`src/rtl/mips_pkg.sv`:
```
// Shared definitions for the MIPS debug/loader path: the loader FSM state
// encoding, the default end-of-program marker and the debugger command byte
// that the debugger decodes into the loader's start strobe.
package mips_pkg;

   typedef enum logic [2:0] {
      IDLE  = 3'd0,
      RECV  = 3'd1,
      WRITE = 3'd2,
      DONE  = 3'd3,
      ERR   = 3'd4
   } loader_state_t;

   localparam logic [31:0] HALT_WORD_DEFAULT = 32'hFFFF_FFFF;

   // ASCII 'L': the debugger turns this received command byte into i_start
   localparam logic [7:0]  DBG_CMD_LOAD      = 8'h4C;

   // True while the loader owns the instruction-memory write port
   function automatic logic loader_is_busy(input loader_state_t s);
      return (s == RECV) || (s == WRITE);
   endfunction

endpackage

```
`src/rtl/instr_loader_timeout.sv`:
```
// Inter-byte watchdog for the program loader. Counts enabled cycles since the
// last clear and flags expiry once TIMEOUT_CYCLES idle cycles have elapsed.
// Only instantiated when INSTR_LOADER_TIMEOUT_EN is defined.
module loader_timeout #(
   parameter int unsigned TIMEOUT_CYCLES = 1_000_000
) (
   input  logic clk,
   input  logic rst,
   input  logic clear,
   input  logic enable,
   output logic expire
);

   localparam logic [31:0] LIMIT = 32'(TIMEOUT_CYCLES);

   logic [31:0] count;

   // Idle-cycle counter: restarts on clear, saturates at the limit
   always_ff @(posedge clk) begin
      if (rst || clear) begin
         count <= '0;
      end else if (enable && (count != LIMIT)) begin
         count <= count + 32'd1;
      end
   end

   assign expire = enable && (count == LIMIT);

endmodule

```
`src/rtl/instr_loader.sv`:
```
// UART program loader. Assembles received bytes MSB-first into instruction
// words and writes them to consecutive instruction-memory addresses, stopping
// on the halt word, on running out of address space, or (optionally) on an
// inter-byte timeout.
// Optional feature macro: INSTR_LOADER_TIMEOUT_EN enables the inter-byte
// watchdog; without it RECV waits for bytes indefinitely.
module instr_loader
   import mips_pkg::*;
#(
   parameter int unsigned        SIZE            = 32,
   parameter int unsigned        ADDR_WIDTH      = 32,
   parameter int unsigned        MAX_INSTRUCTION = 64,
   parameter logic [SIZE-1:0]    HALT_WORD       = HALT_WORD_DEFAULT,
   parameter int unsigned        TIMEOUT_CYCLES  = 1_000_000
) (
   input  logic                  i_clk,
   input  logic                  i_rst,
   input  logic                  i_start,
   input  logic [7:0]            i_rx_data,
   input  logic                  i_rx_done,
   output logic                  o_inst_write_enable,
   output logic [ADDR_WIDTH-1:0] o_write_addr,
   output logic [SIZE-1:0]       o_write_data,
   output logic                  o_busy,
   output logic                  o_done,
   output logic                  o_error
);

   localparam logic [ADDR_WIDTH-1:0] LAST_ADDR = ADDR_WIDTH'(MAX_INSTRUCTION - 1);

   loader_state_t         state;
   loader_state_t         next_state;
   logic [SIZE-1:0]       word;
   logic [SIZE-1:0]       word_next;
   logic [1:0]            byte_count;
   logic [ADDR_WIDTH-1:0] addr;
   logic                  timeout_expire;

   logic                  write_d;
   logic                  busy_d;
   logic                  done_d;
   logic                  error_d;

   assign word_next = {word[SIZE-9:0], i_rx_data};

`ifdef INSTR_LOADER_TIMEOUT_EN
   logic timeout_clear;
   logic timeout_enable;

   assign timeout_enable = (state == RECV);
   assign timeout_clear  = i_rx_done || (state != RECV);

   loader_timeout #(
      .TIMEOUT_CYCLES (TIMEOUT_CYCLES)
   ) u_timeout (
      .clk    (i_clk),
      .rst    (i_rst),
      .clear  (timeout_clear),
      .enable (timeout_enable),
      .expire (timeout_expire)
   );
`else
   assign timeout_expire = 1'b0;
`endif

   // State register
   always_ff @(posedge i_clk) begin
      if (i_rst) begin
         state <= IDLE;
      end else begin
         state <= next_state;
      end
   end

   // Next-state decision: a byte arriving in RECV always wins over expiry
   always_comb begin
      next_state = state;
      unique case (state)
         IDLE: begin
            if (i_start) begin
               next_state = RECV;
            end
         end
         RECV: begin
            if (i_rx_done) begin
               if (byte_count == 2'd3) begin
                  next_state = WRITE;
               end
            end else if (timeout_expire) begin
               next_state = ERR;
            end
         end
         WRITE: begin
            if (word == HALT_WORD) begin
               next_state = DONE;
            end else if (addr == LAST_ADDR) begin
               next_state = ERR;
            end else begin
               next_state = RECV;
            end
         end
         DONE:    next_state = IDLE;
         ERR:     next_state = IDLE;
         default: next_state = IDLE;
      endcase
   end

   // Byte assembly and address tracking; a byte landing in WRITE becomes byte 0 of the next word
   always_ff @(posedge i_clk) begin
      if (i_rst) begin
         word       <= '0;
         byte_count <= '0;
         addr       <= '0;
      end else begin
         unique case (state)
            IDLE: begin
               if (i_start) begin
                  word       <= '0;
                  byte_count <= '0;
                  addr       <= '0;
               end
            end
            RECV: begin
               if (i_rx_done) begin
                  word       <= word_next;
                  byte_count <= byte_count + 2'd1;
               end
            end
            WRITE: begin
               if (i_rx_done) begin
                  word       <= word_next;
                  byte_count <= byte_count + 2'd1;
               end
               if (next_state == RECV) begin
                  addr <= addr + ADDR_WIDTH'(1);
               end
            end
            default: begin
               word       <= word;
               byte_count <= byte_count;
               addr       <= addr;
            end
         endcase
      end
   end

   // Output decode from the upcoming state so every output leaves a flop
   always_comb begin
      write_d = (next_state == WRITE);
      busy_d  = loader_is_busy(next_state);
      done_d  = (next_state == DONE);
      error_d = (next_state == ERR);
   end

   // Output registers; address and data only move when a write is about to be strobed
   always_ff @(posedge i_clk) begin
      if (i_rst) begin
         o_inst_write_enable <= 1'b0;
         o_write_addr        <= '0;
         o_write_data        <= '0;
         o_busy              <= 1'b0;
         o_done              <= 1'b0;
         o_error             <= 1'b0;
      end else begin
         o_inst_write_enable <= write_d;
         o_busy              <= busy_d;
         o_done              <= done_d;
         o_error             <= error_d;
         if (write_d) begin
            o_write_addr <= addr;
            o_write_data <= word_next;
         end
      end
   end

endmodule

```
`config.mk`:
```
export PLATFORM = ihp-sg13g2
export DESIGN_NAME = instr_loader
export DESIGN_NICKNAME = d
export VERILOG_FILES = /design/src/rtl/mips_pkg.sv /design/src/rtl/instr_loader_timeout.sv /design/src/rtl/instr_loader.sv
export SDC_FILE = /design/constraint.sdc
export NUM_CORES = 1
export LEC_CHECK = 0
export ABC_CLOCK_PERIOD_IN_PS = 2200
export BUFFER_PORTS_ARGS = -buffer_cell sg13g2_buf_2
export CAP_MARGIN = 0
export CORE_MARGIN = 20
export CORE_UTILIZATION = 45
export CTS_BUF_LIST = sg13g2_buf_4 sg13g2_buf_8
export DETAILED_ROUTE_END_ITERATION = 10
export GPL_TIMING_DRIVEN = 0
export HOLD_SLACK_MARGIN = 0.06
export PLACE_DENSITY = 0.7
export SYNTH_ARGS = -nofsm -noshare
export SYNTH_HDL_FRONTEND = slang
export SYNTH_SLANG_ARGS = --single-unit
export TNS_END_PERCENT = 1
```
`constraint.sdc`:
```
create_clock -name i_clk -period 2.2 [get_ports i_clk]
set_input_delay 0.22 -clock i_clk [delete_from_list [all_inputs] [get_ports i_clk]]
set_output_delay 0.22 -clock i_clk [all_outputs]
set_load 0.05 [all_outputs]
```
## After elaboration in Yosys (flattened, before gate mapping)

Cells that the tools add are included.

| word-level totals | value |
|---|---|
| latch bits | 0 |
| memories | 0 |
| bits in registers | 137 |
| word-level logic and storage cells | 45 |
| bits in read-only memories | 0 |
| output and inout port bits | 68 |
| bits in writable memories | 0 |
| bits of input ports | 12 |

| operators by class | value |
|---|---|
| shifts and indexed selects | 0 |
| $mul | 0 |
| add/sub/neg operators | 2 |
| magnitude comparators | 0 |
| multiplexer cells | 14 |
| equal/unequal tests | 12 |
| div/mod/pow operators | 0 |
| bitwise gates (word level) | 0 |
| reductions and logical operators | 7 |

Operators with widths:

| cell | count |
|---|---|
| 32-bit case mux with 2 select lines | 2 |
| 32-bit 2-to-1 mux | 3 |
| 32-bit by 1-bit adder with 32-bit output, second input constant | 1 |
| 32-bit == test, second input constant | 1 |
| 32-bit by 6-bit == test with 1-bit output, second input constant | 1 |
| 3-bit 2-to-1 mux | 5 |
| 3-bit by 2-bit == test with 1-bit output, second input constant | 3 |
| 3-bit case mux with 3 select lines | 1 |
| 3-bit by 1-bit == test with 1-bit output, second input constant | 2 |
| 3-bit AND reduction | 2 |
| 2-bit 2-to-1 mux | 2 |
| 2-bit inequality test, second input constant | 2 |
| 2-bit case mux with 2 select lines | 1 |
| 2-bit nonzero test | 2 |
| 3-bit == test, second input constant | 1 |
| 3-bit logical NOT | 1 |
| 2-bit by 1-bit adder with 2-bit output, second input constant | 1 |
| 2-bit == test, second input constant | 1 |
| 2-bit by 1-bit inequality test with 1-bit output, second input constant | 1 |
| 2-bit OR reduction | 1 |
| 1-bit logical OR | 1 |

## Longest topological paths before layout

Gate-level depths: netlist of run 1.

| depth | value |
|---|---|
| depth after elaboration | 7 |
| gate-level depth with buffers | 8 |
| mapped depth without buffers | 5 |

## Worst setup path before layout of run 1

Ideal clock, no wire load.

| timing path | value |
|---|---|
| kind | register -> register |
| start point | reg addr[8] |
| end point | reg addr[28] |
| data required time | 2.078 ns |
| library setup time | 0.122 ns |
| slack | 0.858 ns |
| clock period less this slack | 1.342 ns |
| data arrival time | 1.220 ns |
| path buffers | 3 |
| cell stages (with the launch flop) | 9 |
| cells stage by stage | dfrbpq_1 buf_8 and4_1 buf_4 nand4_1 or4_1 buf_4 nor4_2 mux2_1 |

| between the ends | value |
|---|---|
| longest elaborated chain between the ends | 7 |
| elaborated cells on any way between the ends | 10 |
| those cells by class | add/sub (1); eq/ne (3); mux (5); reduce/logical (1) |

RTL lines:

| item | line | text |
|---|---|---|
| from (decl) | instr_loader.sv:36 | `logic [ADDR_WIDTH-1:0] addr;` |
| from (signal assigned) | instr_loader.sv:135 | `addr <= addr + ADDR_WIDTH'(1);` |
| from (signal assigned) | instr_loader.sv:141 | `addr <= addr;` |
| 32-bit by 6-bit == test with 1-bit output | instr_loader.sv:96 | `end else if (addr == LAST_ADDR) begin` |
| 3-bit 2-to-1 mux | instr_loader.sv:96 |  |
| 3-bit 2-to-1 mux | instr_loader.sv:94 | `if (word == HALT_WORD) begin` |
| 3-bit case mux with 3 select lines | instr_loader.sv:78 | `unique case (state)` |
| 3-bit by 1-bit == test with 1-bit output | instr_loader.sv:134 | `if (next_state == RECV) begin` |
| 2-bit inequality test (no line) | -- |  |
| 3-bit AND reduction (no line) | -- |  |

Parallel ways exist; a longest one is shown, timed or not. The select of a mux whose other input is x is not followed.
A chain may end at the register's enable or synchronous reset.

## Worst setup path in the final report of run 1

| timing path | value |
|---|---|
| start point | reg state[0] |
| end point | reg addr[30] |

| between the ends | value |
|---|---|
| longest elaborated chain between the ends | 6 |
| elaborated cells on any way between the ends | 13 |
| those cells by class | eq/ne (5); mux (5); reduce/logical (3) |

RTL lines:

| item | line | text |
|---|---|---|
| from (decl) | instr_loader.sv:31 | `loader_state_t state;` |
| from (signal assigned) | instr_loader.sv:71 | `state <= next_state;` |
| 3-bit 2-to-1 mux | instr_loader.sv:86 | `if (byte_count == 2'd3) begin` |
| 3-bit 2-to-1 mux | instr_loader.sv:85 | `if (i_rx_done) begin` |
| 3-bit case mux with 3 select lines | instr_loader.sv:78 |  |
| 3-bit by 1-bit == test with 1-bit output | instr_loader.sv:134 |  |
| 2-bit inequality test (no line) | -- |  |
| 3-bit AND reduction (no line) | -- |  |

Parallel ways exist; a longest one is shown, timed or not.

==> results of run 1 <==
kinds of logic (layout without fill, tap and decap cells):
family / after synthesis / after routing / share of synthesized area, %
simple gates: 323 / 323 / 23.4
flops: 136 / 136 / 56.7
compound gates: 121 / 121 / 9.87
buf+inv: 71 / 248 / 5.17
mux: 30 / 30 / 4.63
other cells: 1 / 136 / 0.0618
xor+xnor: 1 / 1 / 0.124
stage by stage:
stage,util [%],setup WS [ns],cells
3_5_place_dp,53.7,0.419,938
2_1_floorplan,-,0.858,818
4_1_cts,58.4,0.413,995
3_3_place_gp,52.5,0.727,896
6_report,58.4,0.416,995
5_1_grt,58.4,0.249,995
worst max-delay path by stage:
stage | depth (start not counted) | to | slack, ns | from
global route | 11 | addr[30] | 0.25 | state[0]
detailed placement | 11 | addr[30] | 0.42 | state[0]
global placement | 8 | addr[15] | 0.73 | word[0]
floorplan | 8 | addr[28] | 0.86 | addr[8]
finish | 11 | addr[30] | 0.42 | state[0]
CTS | 11 | addr[30] | 0.41 | state[0]
placed cells by master (no fill, tap or decap), types with 14 or more instances in the layout:
cell type and count:
sg13g2_nand4_1 18, sg13g2_a22oi_1 33, sg13g2_nand2_1 139, sg13g2_buf_2 90
sg13g2_and2_1 28, sg13g2_inv_1 17, sg13g2_dfrbpq_1 136, sg13g2_nor2_1 78
sg13g2_buf_1 85, sg13g2_tiehi 136, sg13g2_nor3_1 14, sg13g2_a21oi_1 80
sg13g2_buf_8 53, sg13g2_mux2_1 30
cell type report:
cell class / instances / area, sq um
Inverter: 9 / 49.0
Tie cell: 136 / 987
Clock buffer: 49 / 1160
Sequential cell: 136 / 6660
Timing Repair Buffer: 120 / 1010
Buffer: 62 / 559
Clock inverter: 8 / 43.5
Multi-Input combinational cell: 475 / 4470
Fill cell: 1406 / 10700
synth_stat cells:
master	count
sg13g2_nand3_1	8
sg13g2_a21oi_1	80
sg13g2_mux2_1	30
sg13g2_or4_1	3
sg13g2_a22oi_1	33
sg13g2_and3_1	1
sg13g2_buf_2	12
sg13g2_buf_4	3
sg13g2_tiehi	1
sg13g2_xor2_1	1
sg13g2_nor3_2	3
sg13g2_nor4_1	7
sg13g2_nand2_1	139
sg13g2_nor2_1	78
sg13g2_o21ai_1	7
sg13g2_and2_1	28
sg13g2_nand2b_1	2
sg13g2_nand3b_1	3
sg13g2_inv_1	9
sg13g2_nand4_1	18
sg13g2_and4_1	5
sg13g2_nor3_1	14
sg13g2_nor2b_1	4
sg13g2_or3_2	1
sg13g2_nor4_2	6
sg13g2_or3_1	3
sg13g2_dfrbpq_1	136
sg13g2_buf_1	43
sg13g2_buf_8	4
sg13g2_a21o_1	1
worst reg2reg max path, stage delays in order, from the launching register on:
cell and delay, ns:
sg13g2_dfrbpq_1 0.22, sg13g2_nor3_1 0.23, sg13g2_nand2_1 0.10, sg13g2_buf_2 0.11, sg13g2_buf_1 0.17, sg13g2_nand2b_1 0.07, sg13g2_buf_2 0.08, sg13g2_buf_1 0.18
sg13g2_buf_2 0.14, sg13g2_buf_1 0.17, sg13g2_nor2_1 0.07, sg13g2_mux2_1 0.12
where the power goes:
part           switching, mW  internal (mW)
logic                  0.104         0.0359
registers            0.00703           3.36
clock network          0.806           1.64
per-layer routing:
metal	share of wire, %	wire length [microns]	global-route usage, %	vias up
Metal4	0.97	227	0	0
Metal2	52	12200	19.0	2367
Metal5	0	0	0	-
Metal1	-	-	-	2921
Metal3	47	10900	13.1	43
sequential cells by signal (all words and copies together) (netlist names):
register	count
o_done	1
addr	32
state	3
o_inst_write_enable	1
o_write_addr	32
o_busy	1
word	32
o_write_data	32
byte_count	2
==> parameters.txt, run 1 <==
Parameter                              Value

Worst setup path
  End of the worst register-to-register path ... addr[30]
  Required arrival time at the worst endpoint ... 2.38 ns
  Max FO, Critical Path ... 8
  Reg2Reg Depth ... 11
  Type of destination of the critical path ... register
  Worst setup SP type ... register
  Startpoint of the lowest-slack register-to-register path ... state[0]
  R2r setup slk ... 0.42 ns
  Worst Path Buf+Inv ... 6
  Top cell family by delay on the critical path ... buffers and inverters
  Setup Crit Path Kind ... reg2reg
  Slowest cell delay on critical path ... 0.23 ns
  Slowest-stage cell, CP ... sg13g2_nor3_1
  Cell-by-cell listing of the critical path ... nor3_1 -> nand2_1 -> buf_2 -> buf_1 -> nand2b_1 -> buf_2 -> buf_1 -> buf_2 -> buf_1 -> nor2_1 -> mux2_1
  Data arrival time at the worst-slack endpoint ... 1.97 ns

Clock tree
  Clock tree buffer depth ... 3
  Clock-pin slew on the worst setup and hold paths ... 0.02 ns
  Cts-stage hold buffer count ... 0
  Post CTS Setup Buffer Count ... 0
  Clock tree from TritonCTS ... built
  CTS H-Tree Depth ... 5
  Clock Latency Late Sink ... 0.30 ns
  Sink Count ... 136
  Number of gates resized after CTS ... 0
  Clk Tree Root Cell ... sg13g2_buf_8
  Inserted Clock Buffers ... 49

Status
  Result of the run ... finished with violations
  Violated checks ... max-fanout violations

STA
  Share of the clock period used by the worst path ... 81.1%
  Fmax ... 560 MHz
  Slew Viols, Final ... 0
  Setup violators final ... 0
  Pin slew with the least headroom to its limit ... 0.329 ns
  Number of max-fanout violations in the final report ... 1
  Worst-case hold slack ... 0.104 ns
  Hold violation total from the final report ... 0
  Unrepaired setup endpoints after global routing ... no
  Post-layout minimum cycle time ... 1.78 ns
  Post-Route Skew ... 0.00627 ns
  Post-Route Setup TNS ... 0 ns
  Normalized max-slew margin ... 86.9%

Logic synthesis
  Synthesized flop and latch total ... 136
  Post-Synthesis Cell Area ... 11800 sq um
  Synthesis Warnings ... 1
  Fraction of post-synthesis cell area in the top cell type by area ... 56.7%
  Area leader, netlist ... sg13g2_dfrbpq_1
  Register area share after synthesis ... 56.7%
  Mean cell area of the mapped netlist ... 17.2 sq um
  Cell count after synthesis ... 683
  Top cells by area in the synthesized netlist ... sg13g2_dfrbpq_1 57%, sg13g2_nand2_1 8.6%, sg13g2_a21oi_1 6.2%
  Number of distinct library cells after synthesis ... 30

Floorplan
  Die height ... 202 microns
  Well Taps ... 0
  Area inside the core boundary ... 25600 sq um
  Rows ... 42
  Number of top-level pins ... 80
  Initial Utilization ... 45.9%
  Floorplan die area ... 40600 sq um
  Die width ... 202 microns

Placed design
  Placement Cell Area ... 13700 sq um
  Placer congestion estimate ... 0.518
  Port Buf Inserts ... 78
  Detailed Place HPWL ... 17700 microns

Detailed routing
  Antenna Violating Nets Remaining ... 0
  Via count normalized by instance count ... 5.36
  Total DRC errors in the routed layout ... 0
  Average detailed-routed wire length per instance ... 23.5 microns
  Final Routed Wirelength ... 23400 microns
  Violation count after the first detailed-route iteration ... 278
  Number of iterations in the first detailed-routing pass ... 4
  Total via count after detailed routing ... 5331

Finish
  Layout cell share with drive strength beyond 1 ... 15.7%
  Number of inserted diodes ... 0
  Synthesis-to-finish area growth ... 27.2%
  Nets@finish ... 1001
  Final design instance area without fill ... 14900 sq um

GRT
  Maximum number of pins on one net before global-route repair ... 17
  Initial antenna violation count ... 0
  Via count of the first global-routing pass ... 5765
  Global-route usage over all layers ... 7.87%
  First-pass GRT wire length ... 37400 microns
  Total grt overflow ... 0

Pwr
  Worst IR Drop VDD ... 5.21 mV
  P per Cell Area ... 398 nW/um^2
  Leak pwr ... 740 nW
  Design Power ... 5.95 mW

Min path
  Critical hold path startpoint ... i_rx_data[0]
  Path class of the lowest-slack min-delay path ... in2reg
  Hold Path Stages ... 3
  Worst Hold Path EP ... o_write_data[0]

Flow run
  Maximum Capacitance Violations ... 0
No activity file was read; power rests on OpenSTA's default activity.
==> inputs of run 2 (changes only) <==
- ABC_CLOCK_PERIOD_IN_PS: 2200 -> 1500
- PLACE_DENSITY: 0.7 -> 0.72
- clock period: 2.2 -> 1.5 ns (I/O delays scaled with it)
==> parameters.txt, run 2 (same netlist as run 1, synthesis figures left out) <==
Parameter                              Value

STA
  Normalized max-slew margin ... 89.0% (was 86.9%)
  Worst-case hold slack ... 0.152 ns (was 0.104 ns)
  Setup violators final ... 0 (unchanged)
  Hold violation total from the final report ... 0 (unchanged)
  Fmax ... 684 MHz (was 560 MHz)
  Number of max-fanout violations in the final report ... 1 (unchanged)
  Pin slew with the least headroom to its limit ... 0.275 ns (was 0.329 ns)
  Slew Viols, Final ... 0 (unchanged)
  Unrepaired setup endpoints after global routing ... yes (was no)
  Final WS setup ... 0.0385 ns (was 0.416 ns)
  Post-Route Skew ... 0.00740 ns (was 0.00627 ns)
  Post-layout minimum cycle time ... 1.46 ns (was 1.78 ns)
  Share of the clock period used by the worst path ... 97.4% (was 81.1%)

Finish
  Number of inserted diodes ... 0 (unchanged)
  Nets@finish ... 1011 (was 1001)
  Count of filler cells inserted in the layout ... 1394 (was 1406)
  Most common library cell in the layout ignoring fill and taps ... sg13g2_nand2_1 (unchanged)
  Final design instance area without fill ... 15200 sq um (was 14900 sq um)
  Synthesis-to-finish area growth ... 29.7% (was 27.2%)
  Most used cells in the layout excluding fill and tap cells ... 139 x sg13g2_nand2_1, 136 x sg13g2_tiehi, 118 x sg13g2_dfrbpq_1, 102 x sg13g2_buf_2, 80 x sg13g2_a21oi_1 (was 139 x sg13g2_nand2_1, 136 x sg13g2_dfrbpq_1, 136 x sg13g2_tiehi, 90 x sg13g2_buf_2, 85 x sg13g2_buf_1)
  Layout cell share with drive strength beyond 1 ... 19.8% (was 15.7%)

Clock tree
  Clock tree buffer depth ... 3 (unchanged)
  Clk Tree Root Cell ... sg13g2_buf_8 (unchanged)
  Clock-pin slew on the worst setup and hold paths ... 0.03 ns (was 0.02 ns)
  CTS H-Tree Depth ... 5 (unchanged)
  Clock Latency Late Sink ... 0.30 ns (about the same)
  Sink Count ... 136 (unchanged)
  Inserted Clock Buffers ... 49 (unchanged)
  Clock tree from TritonCTS ... built (unchanged)

Detailed routing
  Total DRC errors in the routed layout ... 0 (unchanged)
  Total via count after detailed routing ... 5472 (was 5331)
  Violation count after the first detailed-route iteration ... 280 (was 278)
  Wl on Metal2 ... 12400 microns (was 12200 microns)
  Routed length on Metal3 ... 10700 microns (was 10900 microns)
  Average detailed-routed wire length per instance ... 23.7 microns (was 23.5 microns)
  Number of iterations in the first detailed-routing pass ... 5 (was 4)
  Wire length on Metal4 ... 728 microns (was 227 microns)
  Final Routed Wirelength ... 23800 microns (was 23400 microns)
  Antenna Violating Nets Remaining ... 0 (unchanged)
  Via count normalized by instance count ... 5.44 (was 5.36)

Worst setup path
  Required arrival time at the worst endpoint ... 1.68 ns (was 2.38 ns)
  Cell occurring most often along the worst timing path ... sg13g2_buf_2
  Slowest cell delay on critical path ... 0.25 ns (was 0.23 ns)
  Slowest-stage cell, CP ... sg13g2_or4_1 (was sg13g2_nor3_1)
  Top cell family by delay on the critical path ... buffers and inverters (unchanged)
  Worst setup SP type ... register (unchanged)
  Setup Crit Path Kind ... reg2reg (unchanged)
  Max FO, Critical Path ... 8 (unchanged)
  Data arrival time at the worst-slack endpoint ... 1.64 ns (was 1.97 ns)
  Worst Path Buf+Inv ... 4 (was 6)
  Type of destination of the critical path ... register (unchanged)
  Cell-by-cell listing of the critical path ... nand4_1 -> or4_1 -> buf_2 -> o21ai_1 -> buf_2 -> buf_2 -> buf_4 -> a21oi_1 -> mux2_1 (was nor3_1 -> nand2_1 -> buf_2 -> buf_1 -> nand2b_1 -> buf_2 -> buf_1 -> buf_2 -> buf_1 -> nor2_1 -> mux2_1)

Status
  Violated checks ... max-fanout violations (unchanged)
  Result of the run ... finished with violations (unchanged)

Placed design
  Placement Cell Area ... 13700 sq um (unchanged)
  Worst slack after detailed placement ... -0.308 ns (was 0.419 ns)
  Placer congestion estimate ... 0.522 (was 0.518)
  Port Buf Inserts ... 78 (unchanged)
  Detailed Place HPWL ... 18100 microns (was 17700 microns)

Floorplan
  Well Taps ... 0 (unchanged)
  Number of top-level pins ... 80 (unchanged)
  Die height ... 202 microns (unchanged)
  Floorplan die area ... 40600 sq um (unchanged)
  Rows ... 42 (unchanged)
  Die width ... 202 microns (unchanged)
  Initial Utilization ... 45.9% (unchanged)
  Area inside the core boundary ... 25600 sq um (unchanged)

GRT
  First-pass GRT wire length ... 37300 microns (was 37400 microns)
  Initial antenna violation count ... 0 (unchanged)
  Maximum number of pins on one net before global-route repair ... 17 (unchanged)
  Via count of the first global-routing pass ... 5634 (was 5765)
  Total grt overflow ... 0 (unchanged)
  Global-route usage over all layers ... 7.82% (was 7.87%)

Pwr
  Switching share of total power ... 15.5% (was 15.4%)
  Power share of the combinational group ... 2.6% (was 2.4%)
  Share of total power in sequential cells ... 56.4% (was 56.6%)
  Leak pwr ... 723 nW (was 740 nW)
  Internal Pwr Total ... 7.41 mW (was 5.03 mW)
  Net switching component of the power ... 1.36 mW (was 917 uW)
  P per Cell Area ... 575 nW/um^2 (was 398 nW/um^2)
  Worst IR Drop VDD ... 17.6 mV (was 5.21 mV)
  Power share of the clock group ... 41.0% (about the same)

Flow run
  Maximum Capacitance Violations ... 0 (unchanged)

Min path
  Path class of the lowest-slack min-delay path ... in2reg (unchanged)
==> run 2: cell type report <==
type                    count  area (sq um)  area share, %
tie cells                 136           987           6.47
multi-input cells         475          4490           29.4
repair buffers            130          1260           8.27
clock buffers              49          1160           7.58
flip-flops and latches    136          6700           43.9
clock inverters             8          43.5          0.286
plain buffers              62           568           3.72
inverters                   9          49.0          0.321
==> run 2: repair_timing <==
| action | in CTS | in global routing |
|---|---|---|
| setup buffers | 0 | 2 |
| endpoints found under the hold margin | 15 | 0 |
| endpoints found under the setup margin | 76 | 87 |
| gates resized for setup | 19 | 36 |
| cloned | 0 | 0 |
| hold buffers | 8 | 0 |
| pin swaps | 2 | 7 |
==> run 2: stage by stage <==
step	total power [mW]	util [%]	instances	TNS, ns
final	8.77	59.5	1005	0
after CTS	8.78	59.1	1003	0
after global routing	9.01	59.5	1005	-0.0393
after detailed placement	5.18	53.7	938	-9.01
after floorplan	5.10	-	818	0
after global placement	5.16	52.5	896	0
==> run 2: path summary, 6_finish.rpt <==
check,slack (ns),to,cells after the start,from
worst max-delay path,0.04,addr[19],9,word[22]
worst min register to register,0.29,o_write_addr[11],2,o_write_addr[11]
worst min-delay path,0.15,o_inst_write_enable,2,i_rst
worst max register to register,0.04,addr[19],9,word[22]
==> run 2: power by group through the flow <==
stage | combinational (mW) | sequential [mW] | clock, mW
2_1_floorplan | 0.126 | 4.98 | 0
3_3_place_gp | 0.176 | 4.98 | 0
3_5_place_dp | 0.199 | 4.98 | 0
4_1_cts | 0.216 | 4.94 | 3.63
5_1_grt | 0.258 | 4.94 | 3.81
6_report | 0.232 | 4.94 | 3.59
==> run 2: worst reg2reg max path, delay by kind of cell (launching register included) <==
family                 cells  stage delay (ns)
AOI/OAI and AO/OA          2             0.18
buffers and inverters      4             0.43
DFF                        1             0.21
muxes                      1             0.14
and+or+nand+nor            2             0.37
==> run 2: layer usage <==
layer	global-route usage [%]	vias to the layer above	share of wire, %
Metal5	0	-	0
Metal4	0.0108	0	3.1
Metal3	12.8	111	45
Metal2	19.2	2418	52
Metal1	-	2943	-
==> inputs of run 3 (changes only) <==
- RECOVER_POWER: default -> 100
- SYNTH_HIERARCHICAL: default -> 1
==> parameters.txt, run 3 <==
Parameter                              Value

Pwr
  Share of total power in sequential cells ... 56.4% (about the same)
  Internal Pwr Total ... 7.41 mW (about the same)
  Leak pwr ... 724 nW (was 723 nW)
  Net switching component of the power ... 1.36 mW (about the same)
  Switching share of total power ... 15.5% (about the same)
  Power share of the combinational group ... 2.6% (about the same)
  Power share of the clock group ... 41.0% (about the same)
  Worst IR Drop VDD ... 17.7 mV (was 17.6 mV)
  P per Cell Area ... 580 nW/um^2 (was 575 nW/um^2)

Finish
  Count of filler cells inserted in the layout ... 1409 (was 1394)
  Layout cell share with drive strength beyond 1 ... 12.5% (was 19.8%)
  Synthesis-to-finish area growth ... 28.6% (was 29.7%)
  Nets@finish ... 1011 (unchanged)
  Most used cells in the layout excluding fill and tap cells ... 139 x sg13g2_nand2_1, 138 x sg13g2_buf_1, 136 x sg13g2_tiehi, 118 x sg13g2_dfrbpq_1, 80 x sg13g2_a21oi_1 (was 139 x sg13g2_nand2_1, 136 x sg13g2_tiehi, 118 x sg13g2_dfrbpq_1, 102 x sg13g2_buf_2, 80 x sg13g2_a21oi_1)
  Number of inserted diodes ... 0 (unchanged)
  Most common library cell in the layout ignoring fill and taps ... sg13g2_nand2_1 (unchanged)

STA
  Hold violation total from the final report ... 0 (unchanged)
  Setup violators final ... 0 (unchanged)
  Slew Viols, Final ... 0 (unchanged)
  Worst-case hold slack ... 0.150 ns (was 0.152 ns)
  Number of max-fanout violations in the final report ... 1 (unchanged)
  Final WS setup ... 0.0367 ns (was 0.0385 ns)
  Normalized max-slew margin ... 89.0% (about the same)
  Post-layout minimum cycle time ... 1.46 ns (about the same)
  Post-Route Setup TNS ... 0 ns (unchanged)
  Unrepaired setup endpoints after global routing ... yes (unchanged)
  Post-Route Skew ... 0.00714 ns (was 0.00740 ns)
  Fmax ... 683 MHz (was 684 MHz)
  Pin slew with the least headroom to its limit ... 0.275 ns (about the same)
  Share of the clock period used by the worst path ... 97.6% (was 97.4%)

Min path
  Path class of the lowest-slack min-delay path ... in2reg (unchanged)
  Hold Path Stages ... 2 (unchanged)

GRT
  Total grt overflow ... 0 (unchanged)
  First-pass GRT wire length ... 37300 microns (unchanged)
  Via count of the first global-routing pass ... 5634 (unchanged)
  Initial antenna violation count ... 0 (unchanged)
  Maximum number of pins on one net before global-route repair ... 17 (unchanged)
  Global-route usage over all layers ... 7.82% (unchanged)

Logic synthesis
  Top cells by area in the synthesized netlist ... sg13g2_dfrbpq_1 57%, sg13g2_nand2_1 8.6%, sg13g2_a21oi_1 6.2% (unchanged)
  Leading post-synthesis cells by instance count ... 139 x sg13g2_nand2_1, 136 x sg13g2_dfrbpq_1, 80 x sg13g2_a21oi_1 (unchanged)
  Fraction of post-synthesis cell area in the top cell type by area ... 56.7% (unchanged)
  Synthesis Warnings ... 3 (was 1)
  Mean cell area of the mapped netlist ... 17.2 sq um (unchanged)
  Number of distinct library cells after synthesis ... 30 (unchanged)
  Area leader, netlist ... sg13g2_dfrbpq_1 (unchanged)
  Cell count after synthesis ... 683 (unchanged)
  Register area share after synthesis ... 56.7% (unchanged)
  Post-Synthesis Cell Area ... 11800 sq um (unchanged)
  Commonest register cell after synthesis ... sg13g2_dfrbpq_1 (unchanged)
  Count leader, synth ... sg13g2_nand2_1 (unchanged)
  Synthesized flop and latch total ... 136 (unchanged)

Floorplan
  Die height ... 202 microns (unchanged)
  Initial Utilization ... 45.9% (unchanged)
  Die width ... 202 microns (unchanged)
  Well Taps ... 0 (unchanged)
  Rows ... 42 (unchanged)
  Area inside the core boundary ... 25600 sq um (unchanged)
  Floorplan die area ... 40600 sq um (unchanged)
  Number of top-level pins ... 80 (unchanged)

Worst setup path
  Reg2Reg Depth ... 9 (unchanged)
  Worst setup SP type ... register (unchanged)
  Origin of the worst setup path ... word[22] (unchanged)
  Max FO, Critical Path ... 8 (unchanged)
  Data arrival time at the worst-slack endpoint ... 1.65 ns (was 1.64 ns)
  Type of destination of the critical path ... register (unchanged)
  Capturing instance or port of the critical path ... addr[19] (unchanged)
  Startpoint of the lowest-slack register-to-register path ... word[22] (unchanged)
  Required arrival time at the worst endpoint ... 1.68 ns (about the same)
  End of the worst register-to-register path ... addr[19] (unchanged)
  Setup Crit Path Kind ... reg2reg (unchanged)
  R2r setup slk ... 0.04 ns (about the same)

Detailed routing
  Final Routed Wirelength ... 23700 microns (was 23800 microns)
  Average detailed-routed wire length per instance ... 23.6 microns (was 23.7 microns)
  Violation count after the first detailed-route iteration ... 328 (was 280)
  Via count normalized by instance count ... 5.42 (was 5.44)
  Antenna Violating Nets Remaining ... 0 (unchanged)
  Total via count after detailed routing ... 5447 (was 5472)
  Number of iterations in the first detailed-routing pass ... 4 (was 5)
  Total DRC errors in the routed layout ... 0 (unchanged)

Placed design
  Placer congestion estimate ... 0.522 (unchanged)
  Port Buf Inserts ... 78 (unchanged)
  Worst slack after detailed placement ... -0.308 ns (unchanged)
  Detailed Place HPWL ... 18100 microns (unchanged)

Clock tree
  Clock-pin slew on the worst setup and hold paths ... 0.03 ns (about the same)
  Clk Tree Root Cell ... sg13g2_buf_8 (unchanged)
  Clock Latency Late Sink ... 0.30 ns (about the same)
  Clock tree buffer depth ... 3 (unchanged)
  CTS H-Tree Depth ... 5 (unchanged)
  Clock tree from TritonCTS ... built (unchanged)
  Sink Count ... 136 (unchanged)
  Inserted Clock Buffers ... 49 (unchanged)

Flow run
  Maximum Capacitance Violations ... 0 (unchanged)

Status
  Violated checks ... max-fanout violations (unchanged)
  Result of the run ... finished with violations (unchanged)
run 3: changes by cell type in the layout (fill, tap and decap cells not counted):
cell and delta:
sg13g2_buf_4 -1, sg13g2_buf_2 -72, sg13g2_buf_1 +73
run 3: power groups by stage:
stage                     Clock [mW]  Sequential (mW)  Combinational [mW]
after global placement             0             4.98               0.176
after CTS                       3.63             4.94               0.216
final                           3.59             4.95               0.229
after detailed placement           0             4.98               0.199
after global routing            3.81             4.94               0.255
after floorplan                    0             4.98               0.126
run 3: area by class of cell:
class                      count  area, sq um  area share [%]
buffer                        62          566            3.75
clock buffer                  49         1160            7.65
clock inverter                 8         43.5           0.288
inverter                       9         49.0           0.324
multi-input combinational    475         4490            29.7
sequential                   136         6700            44.3
tie                          136          987            6.53
timing repair buffer         130         1120            7.45
run 3: logic make-up (layout without fill, tap and decap cells):
family	after synthesis	count (layout)	synth area share, %
multiplexers	30	30	4.63
flip-flops	136	136	56.7
AO/OA/AOI/OAI	121	121	9.87
AND/OR/NAND/NOR	323	323	23.4
XOR/XNOR	1	1	0.124
other	1	136	0.0618
buffers and inverters	71	258	5.17
run 3: metal layers:
metal / wire [microns] / track usage [%] / vias up
Metal5: 0 / 0 / -
Metal4: 496 / 0.0108 / 0
Metal3: 10700 / 12.8 / 91
Metal2: 12500 / 19.2 / 2406
Metal1: - / - / 2950
run 3: worst min path at each step:
stage / end / from / slack, ns
floorplan: o_write_data[0] / i_rx_data[0] / 0.26
global placement: o_write_data[7] / o_write_data[7] / 0.29
detailed placement: o_write_data[22] / o_write_data[22] / 0.29
CTS: o_inst_write_enable / i_rst / 0.13
global route: o_inst_write_enable / i_rst / 0.14
finish: o_inst_write_enable / i_rst / 0.15
run 3: per-stage QoR:
step	total power, mW	utilization [%]	instances	cell area, sq um
after floorplan	5.10	-	818	12700
after global routing	9.01	59.0	1005	15100
after global placement	5.16	52.5	896	13400
after CTS	8.78	59.1	1003	15100
final	8.77	59.0	1005	15100
after detailed placement	5.18	53.7	938	13700
run 3: critical path, cell delays in order (launching register included):
cell and delay (ns):
sg13g2_dfrbpq_2 0.21, sg13g2_nand4_1 0.12, sg13g2_or4_1 0.25, sg13g2_buf_2 0.11, sg13g2_o21ai_1 0.09, sg13g2_buf_2 0.11, sg13g2_buf_2 0.10, sg13g2_buf_4 0.11
sg13g2_a21oi_1 0.09, sg13g2_mux2_1 0.14
run 3: what timing repair did:
item,CTS,global route
cloned,0,0
hold buffers,8,0
pin swaps,2,7
gates resized for setup,19,36
hold endpoints to repair,15,0
setup endpoints to repair,76,87
setup buffers,0,2
